[src/rtl/wishbone_arbiter_2m_if.sv]
// Purpose: WISHBONE bus bundle shared by the arbiter's two master-side ports
//          and its single downstream port.
// Signals:
//   adr   - address, master to slave
//   dat_w - write data, master to slave
//   dat_r - read data, slave to master
//   we    - write enable
//   stb   - strobe
//   cyc   - bus cycle frame
//   sel   - byte select
//   ack   - acknowledge, slave to master
// Modports:
//   master - the side that issues cycles
//   slave  - the side that answers them
interface wishbone_arbiter_2m_if #(
  parameter int ADDR_W = 32,
  parameter int DATA_W = 32,
  parameter int SEL_W  = 2
) ();
  logic [ADDR_W-1:0] adr;
  logic [DATA_W-1:0] dat_w;
  logic [DATA_W-1:0] dat_r;
  logic              we;
  logic              stb;
  logic              cyc;
  logic [SEL_W-1:0]  sel;
  logic              ack;

  modport master (output adr, dat_w, we, stb, cyc, sel, input dat_r, ack);
  modport slave  (input adr, dat_w, we, stb, cyc, sel, output dat_r, ack);
endinterface

[src/rtl/wishbone_arbiter_2m.sv]
// Purpose: two-master round-robin WISHBONE arbiter. Grants the downstream
//          port for whole cyc-framed bus cycles, muxes the owner's request
//          onto it and returns ack/read data to the owner only.
// Ports:
//   clk   - system clock
//   rst   - asynchronous active-high reset
//   m0    - master 0 (processor bridge), slave modport
//   m1    - master 1 (DMA / pattern engine), slave modport
//   s     - downstream interconnect port, master modport
//   gnt_o - one-hot grant, 00 when idle
//   tmo_o - one-cycle timeout pulse
// Optional feature: define WB_ARB_TIMEOUT_EN to enable the stall timeout with
// force-release and per-master lockout. Without it tmo_o is tied low.
//
// state   | meaning
// --------+-------------------------------------------
// ST_IDLE | no owner, downstream outputs held at zero
// ST_OWN0 | master 0 owns the downstream port
// ST_OWN1 | master 1 owns the downstream port
module wishbone_arbiter_2m #(
  parameter int ADDR_W  = 32,
  parameter int DATA_W  = 32,
  parameter int SEL_W   = 2,
  parameter int TIMEOUT = 255
) (
  input  logic                         clk,
  input  logic                         rst,
  wishbone_arbiter_2m_if.slave         m0,
  wishbone_arbiter_2m_if.slave         m1,
  wishbone_arbiter_2m_if.master        s,
  output logic [1:0]                   gnt_o,
  output logic                         tmo_o
);

  // Encoding is the one-hot grant so gnt_o comes straight from flops.
  typedef enum logic [1:0] {
    ST_IDLE = 2'b00,
    ST_OWN0 = 2'b01,
    ST_OWN1 = 2'b10
  } state_t;

  state_t state_q, state_d;
  logic   last_q, last_d;   // index of the most recent owner
  logic   req0, req1;
  logic   tmo_fire;

  logic [ADDR_W-1:0] adr_mux;
  logic [DATA_W-1:0] dat_mux;
  logic [SEL_W-1:0]  sel_mux;
  logic              we_mux, stb_mux, cyc_mux, ack0, ack1;

`ifdef WB_ARB_TIMEOUT_EN
  localparam logic [15:0] TMO_VAL = 16'(TIMEOUT);

  logic [15:0] cnt_q, cnt_d;
  logic        tmo_q, tmo_d;
  logic [1:0]  lock_q, lock_d;
  logic        owner_stb;

  always_comb begin
    owner_stb = ((state_q == ST_OWN0) && m0.stb) || ((state_q == ST_OWN1) && m1.stb);
    cnt_d     = '0;
    if ((state_d == state_q) && owner_stb && !s.ack) cnt_d = cnt_q + 16'd1;
    tmo_d     = (cnt_d == TMO_VAL);
    // A lockout clears once the master has been seen with cyc low.
    lock_d    = lock_q & {m1.cyc, m0.cyc};
    if (tmo_q) begin
      if (state_q == ST_OWN0) lock_d[0] = 1'b1;
      if (state_q == ST_OWN1) lock_d[1] = 1'b1;
    end
  end

  always_ff @(posedge clk or posedge rst) begin
    if (rst) begin
      cnt_q  <= '0;
      tmo_q  <= 1'b0;
      lock_q <= '0;
    end else begin
      cnt_q  <= cnt_d;
      tmo_q  <= tmo_d;
      lock_q <= lock_d;
    end
  end

  assign tmo_fire = tmo_q;
  assign tmo_o    = tmo_q;
  assign req0     = m0.cyc & ~lock_q[0];
  assign req1     = m1.cyc & ~lock_q[1];
`else
  logic unused_tmo_cfg;
  assign unused_tmo_cfg = (TIMEOUT != 0);
  assign tmo_fire       = 1'b0;
  assign tmo_o          = 1'b0;
  assign req0           = m0.cyc;
  assign req1           = m1.cyc;
`endif

  always_comb begin
    state_d = state_q;
    last_d  = last_q;
    case (state_q)
      ST_IDLE: begin
        if (req0 && req1)  state_d = last_q ? ST_OWN0 : ST_OWN1;
        else if (req0)     state_d = ST_OWN0;
        else if (req1)     state_d = ST_OWN1;
      end
      ST_OWN0: begin
        if (!m0.cyc || tmo_fire) begin
          last_d  = 1'b0;
          state_d = req1 ? ST_OWN1 : ST_IDLE;
        end
      end
      ST_OWN1: begin
        if (!m1.cyc || tmo_fire) begin
          last_d  = 1'b1;
          state_d = req0 ? ST_OWN0 : ST_IDLE;
        end
      end
      default: state_d = ST_IDLE;
    endcase
  end

  always_ff @(posedge clk or posedge rst) begin
    if (rst) begin
      state_q <= ST_IDLE;
      last_q  <= 1'b1;
    end else begin
      state_q <= state_d;
      last_q  <= last_d;
    end
  end

  // Request path is purely combinational from the registered owner, so a
  // reset drops the downstream cycle without waiting for a clock.
  always_comb begin
    adr_mux = '0;
    dat_mux = '0;
    sel_mux = '0;
    we_mux  = 1'b0;
    stb_mux = 1'b0;
    cyc_mux = 1'b0;
    ack0    = 1'b0;
    ack1    = 1'b0;
    case (state_q)
      ST_OWN0: begin
        adr_mux = m0.adr;
        dat_mux = m0.dat_w;
        sel_mux = m0.sel;
        we_mux  = m0.we;
        stb_mux = m0.stb;
        cyc_mux = m0.cyc;
        ack0    = s.ack & ~tmo_fire;
      end
      ST_OWN1: begin
        adr_mux = m1.adr;
        dat_mux = m1.dat_w;
        sel_mux = m1.sel;
        we_mux  = m1.we;
        stb_mux = m1.stb;
        cyc_mux = m1.cyc;
        ack1    = s.ack & ~tmo_fire;
      end
      default: ;
    endcase
  end

  assign s.adr    = adr_mux;
  assign s.dat_w  = dat_mux;
  assign s.sel    = sel_mux;
  assign s.we     = we_mux;
  assign s.stb    = stb_mux;
  assign s.cyc    = cyc_mux;
  assign m0.ack   = ack0;
  assign m1.ack   = ack1;
  assign m0.dat_r = s.dat_r;
  assign m1.dat_r = s.dat_r;
  assign gnt_o    = state_q;

endmodule

[src/flat_wrapper.sv]
// flat-port wrapper written by rule: the top's interface ports become plain ports
module wishbone_arbiter_2m_flat 
#(
  parameter int ADDR_W  = 32,
  parameter int DATA_W  = 32,
  parameter int SEL_W   = 2,
  parameter int TIMEOUT = 255
)
  (clk, rst, gnt_o, tmo_o, m0_adr, m0_dat_w, m0_we, m0_stb, m0_cyc, m0_sel, m0_dat_r, m0_ack, m1_adr, m1_dat_w, m1_we, m1_stb, m1_cyc, m1_sel, m1_dat_r, m1_ack, s_adr, s_dat_w, s_we, s_stb, s_cyc, s_sel, s_dat_r, s_ack);
  wishbone_arbiter_2m_if #(.ADDR_W(ADDR_W), .DATA_W(DATA_W), .SEL_W(SEL_W)) m0_i ();
  wishbone_arbiter_2m_if #(.ADDR_W(ADDR_W), .DATA_W(DATA_W), .SEL_W(SEL_W)) m1_i ();
  wishbone_arbiter_2m_if #(.ADDR_W(ADDR_W), .DATA_W(DATA_W), .SEL_W(SEL_W)) s_i ();
  input  logic clk;
  input  logic rst;
  output logic [1:0] gnt_o;
  output logic tmo_o;
  input wire logic [$bits(m0_i.adr)-1:0] m0_adr;
  input wire logic [$bits(m0_i.dat_w)-1:0] m0_dat_w;
  input wire logic [$bits(m0_i.we)-1:0] m0_we;
  input wire logic [$bits(m0_i.stb)-1:0] m0_stb;
  input wire logic [$bits(m0_i.cyc)-1:0] m0_cyc;
  input wire logic [$bits(m0_i.sel)-1:0] m0_sel;
  output wire logic [$bits(m0_i.dat_r)-1:0] m0_dat_r;
  output wire logic [$bits(m0_i.ack)-1:0] m0_ack;
  input wire logic [$bits(m1_i.adr)-1:0] m1_adr;
  input wire logic [$bits(m1_i.dat_w)-1:0] m1_dat_w;
  input wire logic [$bits(m1_i.we)-1:0] m1_we;
  input wire logic [$bits(m1_i.stb)-1:0] m1_stb;
  input wire logic [$bits(m1_i.cyc)-1:0] m1_cyc;
  input wire logic [$bits(m1_i.sel)-1:0] m1_sel;
  output wire logic [$bits(m1_i.dat_r)-1:0] m1_dat_r;
  output wire logic [$bits(m1_i.ack)-1:0] m1_ack;
  output wire logic [$bits(s_i.adr)-1:0] s_adr;
  output wire logic [$bits(s_i.dat_w)-1:0] s_dat_w;
  output wire logic [$bits(s_i.we)-1:0] s_we;
  output wire logic [$bits(s_i.stb)-1:0] s_stb;
  output wire logic [$bits(s_i.cyc)-1:0] s_cyc;
  output wire logic [$bits(s_i.sel)-1:0] s_sel;
  input wire logic [$bits(s_i.dat_r)-1:0] s_dat_r;
  input wire logic [$bits(s_i.ack)-1:0] s_ack;
  assign m0_i.adr = m0_adr;
  assign m0_i.dat_w = m0_dat_w;
  assign m0_i.we = m0_we;
  assign m0_i.stb = m0_stb;
  assign m0_i.cyc = m0_cyc;
  assign m0_i.sel = m0_sel;
  assign m0_dat_r = m0_i.dat_r;
  assign m0_ack = m0_i.ack;
  assign m1_i.adr = m1_adr;
  assign m1_i.dat_w = m1_dat_w;
  assign m1_i.we = m1_we;
  assign m1_i.stb = m1_stb;
  assign m1_i.cyc = m1_cyc;
  assign m1_i.sel = m1_sel;
  assign m1_dat_r = m1_i.dat_r;
  assign m1_ack = m1_i.ack;
  assign s_adr = s_i.adr;
  assign s_dat_w = s_i.dat_w;
  assign s_we = s_i.we;
  assign s_stb = s_i.stb;
  assign s_cyc = s_i.cyc;
  assign s_sel = s_i.sel;
  assign s_i.dat_r = s_dat_r;
  assign s_i.ack = s_ack;
  wishbone_arbiter_2m #(.ADDR_W(ADDR_W), .DATA_W(DATA_W), .SEL_W(SEL_W), .TIMEOUT(TIMEOUT)) u_core (.clk(clk), .rst(rst), .m0(m0_i), .m1(m1_i), .s(s_i), .gnt_o(gnt_o), .tmo_o(tmo_o));
endmodule
[config.mk]
export PLATFORM = ihp-sg13g2
export DESIGN_NAME = wishbone_arbiter_2m_flat
export DESIGN_NICKNAME = d
export VERILOG_FILES = /design/src/rtl/wishbone_arbiter_2m_if.sv /design/src/rtl/wishbone_arbiter_2m.sv /design/src/flat_wrapper.sv
export SDC_FILE = /design/constraint.sdc
export NUM_CORES = 1
export LEC_CHECK = 0
export BUFFER_PORTS_ARGS = -buffer_cell sg13g2_buf_4
export CELL_PAD_IN_SITES_DETAIL_PLACEMENT = 1
export CELL_PAD_IN_SITES_GLOBAL_PLACEMENT = 1
export CORE_MARGIN = 25
export CORE_UTILIZATION = 17
export CTS_BUF_LIST = sg13g2_buf_8
export DETAILED_ROUTE_END_ITERATION = 16
export PLACE_DENSITY_LB_ADDON = 0.1
export SYNTH_ARGS = -nofsm -noshare
export SYNTH_HDL_FRONTEND = slang
export SYNTH_SLANG_ARGS = --single-unit
[constraint.sdc]
create_clock -name clk -period 1.5 [get_ports clk]
set_input_delay 0.225 -clock clk [delete_from_list [all_inputs] [get_ports clk]]
set_output_delay 0.225 -clock clk [all_outputs]
set_load 0.005 [all_outputs]
# Word level (Yosys, flattened, before mapping)
# Index checks and enable logic that the tools add are counted.
# op_classes
n_eq_ne	5
reduce_logical	5
n_mux	20
# ops
operator	count
$pmux 32 s2	2
$mux 2	7
$pmux 1 s2	4
$pmux 2 s3	1
$reduce_and 3->1	2
$mux 1	5
$ne 2x2->1 const B	2
$ne 4x3->1 const B	1
$pmux 2 s2	1
$eq 2x1->1 const B	1
$eq 2x2->1 const B	1
$logic_not 2->1	1
$reduce_bool 2->1	1
$logic_and 1x1->1	1
# word_totals
elab_cells	32
out_inout_bits	138
reg_bits	3

# Depth between registers and ports, before layout
# logic_depth
ltp_word	4
depth_mapped	5
depth_no_buf	3

# Worst setup path after synthesis
# OpenSTA, ideal clock, no wires.
# synth_path
kind	reg2out
start	register u_core.state_q[0], in the netlist u_core.gnt_o[0]
end	output s_adr[0]
arrival_ns	0.663
path_slack_ns	0.612
stages_incl_launch_ff	6
cell_sequence	dfrbpq_1 nor2b_2 buf_8 buf_16 a22oi_1 inv_1
# synth_between
elab_chain_cells	2
# synth_rtl
element	line_no	rtl
from (decl)	wishbone_arbiter_2m.sv:42	state_t state_q, state_d;
from (signal assigned)	wishbone_arbiter_2m.sv:128	state_q <= state_d;
$eq 2x2->1 or $eq 2x1->1 (tied branches)	wishbone_arbiter_2m.sv:144	case (state_q)
$pmux 32 s2 *	wishbone_arbiter_2m.sv:144	
to (decl)	flat_wrapper.sv:33	output wire logic [$bits(s_i.adr)-1:0] s_adr;
# Mark *: on every way between the ends. The rest lies on a longest branch, timed or not.

# Final worst setup path
# layout_path
start	register u_core.state_q[1], in the netlist u_core.gnt_o[1]
end	output s_adr[2]
# The elaborated chain is that of the path after synthesis.

==> qor.yml <==
antenna_found_initial: 0
synthTopCellsByArea: "a22oi_1, buf_1, inv_1"
yosysTopAreaCell: "a22oi_1"
syn_avg_cell_area_um2: 10.1
tap_cells: 0
cts_root_buf: "buf_8"
outcome: "finished clean"
worstPathArrival_ps: 1130
p_sw_w: 0.000427
vias_per_cell: 4.66
ff2ff_path_depth: 3
n_fill_cell: 1079
cts.reportedPaths.clkPinSlew_ps: 20
hpwl_mm: 12.6
ys_ff_latch: 3
diodes: 0
min_period_ps: 1350
fmax_mhz: 739
critPathLaunchType: "flop"
pwr_density_cell_nw_per_um2: 270
skew_ps: 0.196
gp_congestion: 0.610
netSwitchingFraction_pct: 32.8
drv_fanout: 0
instances_no_fill: 405
combinationalPowerShare_pct: 75.0
rsz0062_at_grt: "no"
fin_crit_sh_pct: 90.2
slowest_stage: "dfrbpq_1"
ctsHtreeMaxLevel: 1
drc: 0
drive_gt1_share_pct: 55.1
yosys_warnings: 1
io_buffers: 213
drv_cap: 0
numCtsBuffers: 3
synthTopCellsByCount: "inv_1, a22oi_1, buf_1, buf_8, buf_16"
seq_area_frac_synth_pct: 6.05
drtPass1Iterations: 4
whs_path_depth: 2
start_util_pct: 17.4
post-synth-top-count-cell: "inv_1"
post-place-ws_ps: 215
vias: 1887
p_clk_share_pct: 14.1
cp_common_cell: "buf_1"
synth_cell_types: 16
syn_area_um2: 2430
p_int_w: 0.000875
overflow: 0
peakVddDrop_uv: 4610
yosysTopAreaCellShare_pct: 30.8
wl_mm: 13.4
max_stage_delay_ps: 240
grt_use_total_pct: 5.86
cts_tree: "built"
relSlewSlack_pct: 93.2
areaGrowthSynthToFinish_pct: 98.7
clock_latency_ps: 120
crit_chain: "nor2b_1 -> buf_1 -> buf_1 -> a22oi_1 -> inv_1 -> buf_4"
dieArea_um2: 28800
core_um2: 13900
place_inst: 400
hp-class: "in -> reg"
crit_fanout: 8
synth_fp_nets: 413
ys.flop_type: "dfrbpq_1"
synth_cells: 240
clk_path_buf_depth: 2
ys_area_um2: 2430
fin_setup_tns_ps: 0
slew_viol_final: 0
required_ps: 1270
hold_viol: 0
cp_top_family: "buffers and inverters"
numClockSinks: 3
p_leak_nw: 582
grt_max_degree: 9
setup_viol: 0
stdcell_area_um2: 4830
drtIter0Drc: 69
ios: 311
wl_per_cell_um: 33.1
critical_path_depth: 6
final_antenna_net_count: 0
final_nets: 579
placed_area_um2: 4730
final.setup.worst_slack_ps: 147
crit_buf_inv: 4
grt_pass1_vias: 2072
endpoint_kind: "output pin"
crit_type: "reg -> out"
fp-row-count: 31
die_h_um: 170
seqPwrFrac_pct: 10.9
dieWidth_um: 170
worst_pin_slew_ps: 170
grt_pass1_wl_mm: 18.0
[logic make-up (layout without fill, tap and decap cells)]
family	Yosys count	count (layout)	share of synthesized area, %
and+or+nand+nor	11	11	4.18
AOI/OAI and AO/OA	73	73	32.3
buffers and inverters	152	317	57.2
DFF	3	3	6.05
other	1	1	0.299
[path summary, 6_finish.rpt]
check / end / from / slack, ps
worst max-delay path: s_adr[2] / u_core.gnt_o[1] / 150
worst min-delay path: u_core.gnt_o[1] / m1_cyc / 270
worst max register to register: u_core.gnt_o[1] / u_core.gnt_o[1] / 850
worst min register to register: u_core.last_q / u_core.last_q / 320
max in group asynchronous: u_core.gnt_o[0] / rst / 1120
min in group asynchronous: u_core.gnt_o[1] / rst / 360
[placed cells by master, fill, tap and decap left out]
master | netlist | routed
nand2_1 | 1 | 1
or2_2 | 1 | 1
buf_8 | 9 | 4
and2_1 | 4 | 4
o21ai_1 | 3 | 3
dfrbpq_1 | 3 | 3
nor2b_1 | 2 | 2
inv_1 | 71 | 72
buf_2 | 0 | 4
buf_4 | 0 | 213
tielo | 1 | 1
buf_1 | 65 | 24
or2_1 | 1 | 1
a21oi_1 | 1 | 1
a22oi_1 | 69 | 69
nor2_1 | 1 | 1
nor2b_2 | 1 | 1
[power groups by stage]
| stage | clock network [W] | logic, W | registers, W |
|---|---|---|---|
| 2_1_floorplan | 0 | 0.000510 | 0.000139 |
| 3_3_place_gp | 0 | 0.000982 | 0.000142 |
| 3_5_place_dp | 0 | 0.000989 | 0.000143 |
| 4_1_cts | 0.000186 | 0.000991 | 0.000143 |
| 5_1_grt | 0.000193 | 0.00107 | 0.000145 |
| 6_report | 0.000184 | 0.000976 | 0.000142 |
[layout make-up]
type	count	area, um^2	share of cell area (%)
clock inverter	1	5.44	0.113
multi-input combinational	84	889	18.4
timing repair buffer	242	3330	68.8
clock buffer	3	70.8	1.46
tie	1	7.26	0.150
sequential	3	147	3.04
inverter	71	386	8.00
[sequential cells by signal (all words and copies together) (netlist names)]
| signal | flops |
|---|---|
| u_core.gnt_o | 2 |
| u_core.last_q | 1 |
[through the flow]
step	total power, W	hold WS, ps	util (%)
6_report	0.00130	272	34.6
2_1_floorplan	0.000650	281	-
4_1_cts	0.00132	273	34.5
5_1_grt	0.00141	276	34.6
3_5_place_dp	0.00113	323	33.9
3_3_place_gp	0.00112	315	33.9
[per-layer routing]
layer   track usage, %  routed length (um)
Metal4          0.0941                  31
Metal2            14.6                7380
Metal5               0                   0
Metal3            9.34                5990
[repair_timing]
action | 4_1_cts | 5_1_grt
setup buffers | 0 | 1
endpoints found under the setup margin | 0 | 1
gates resized for setup | 0 | 0
hold buffers | 0 | 0
Note: power is estimated with default switching activity, not from simulation.
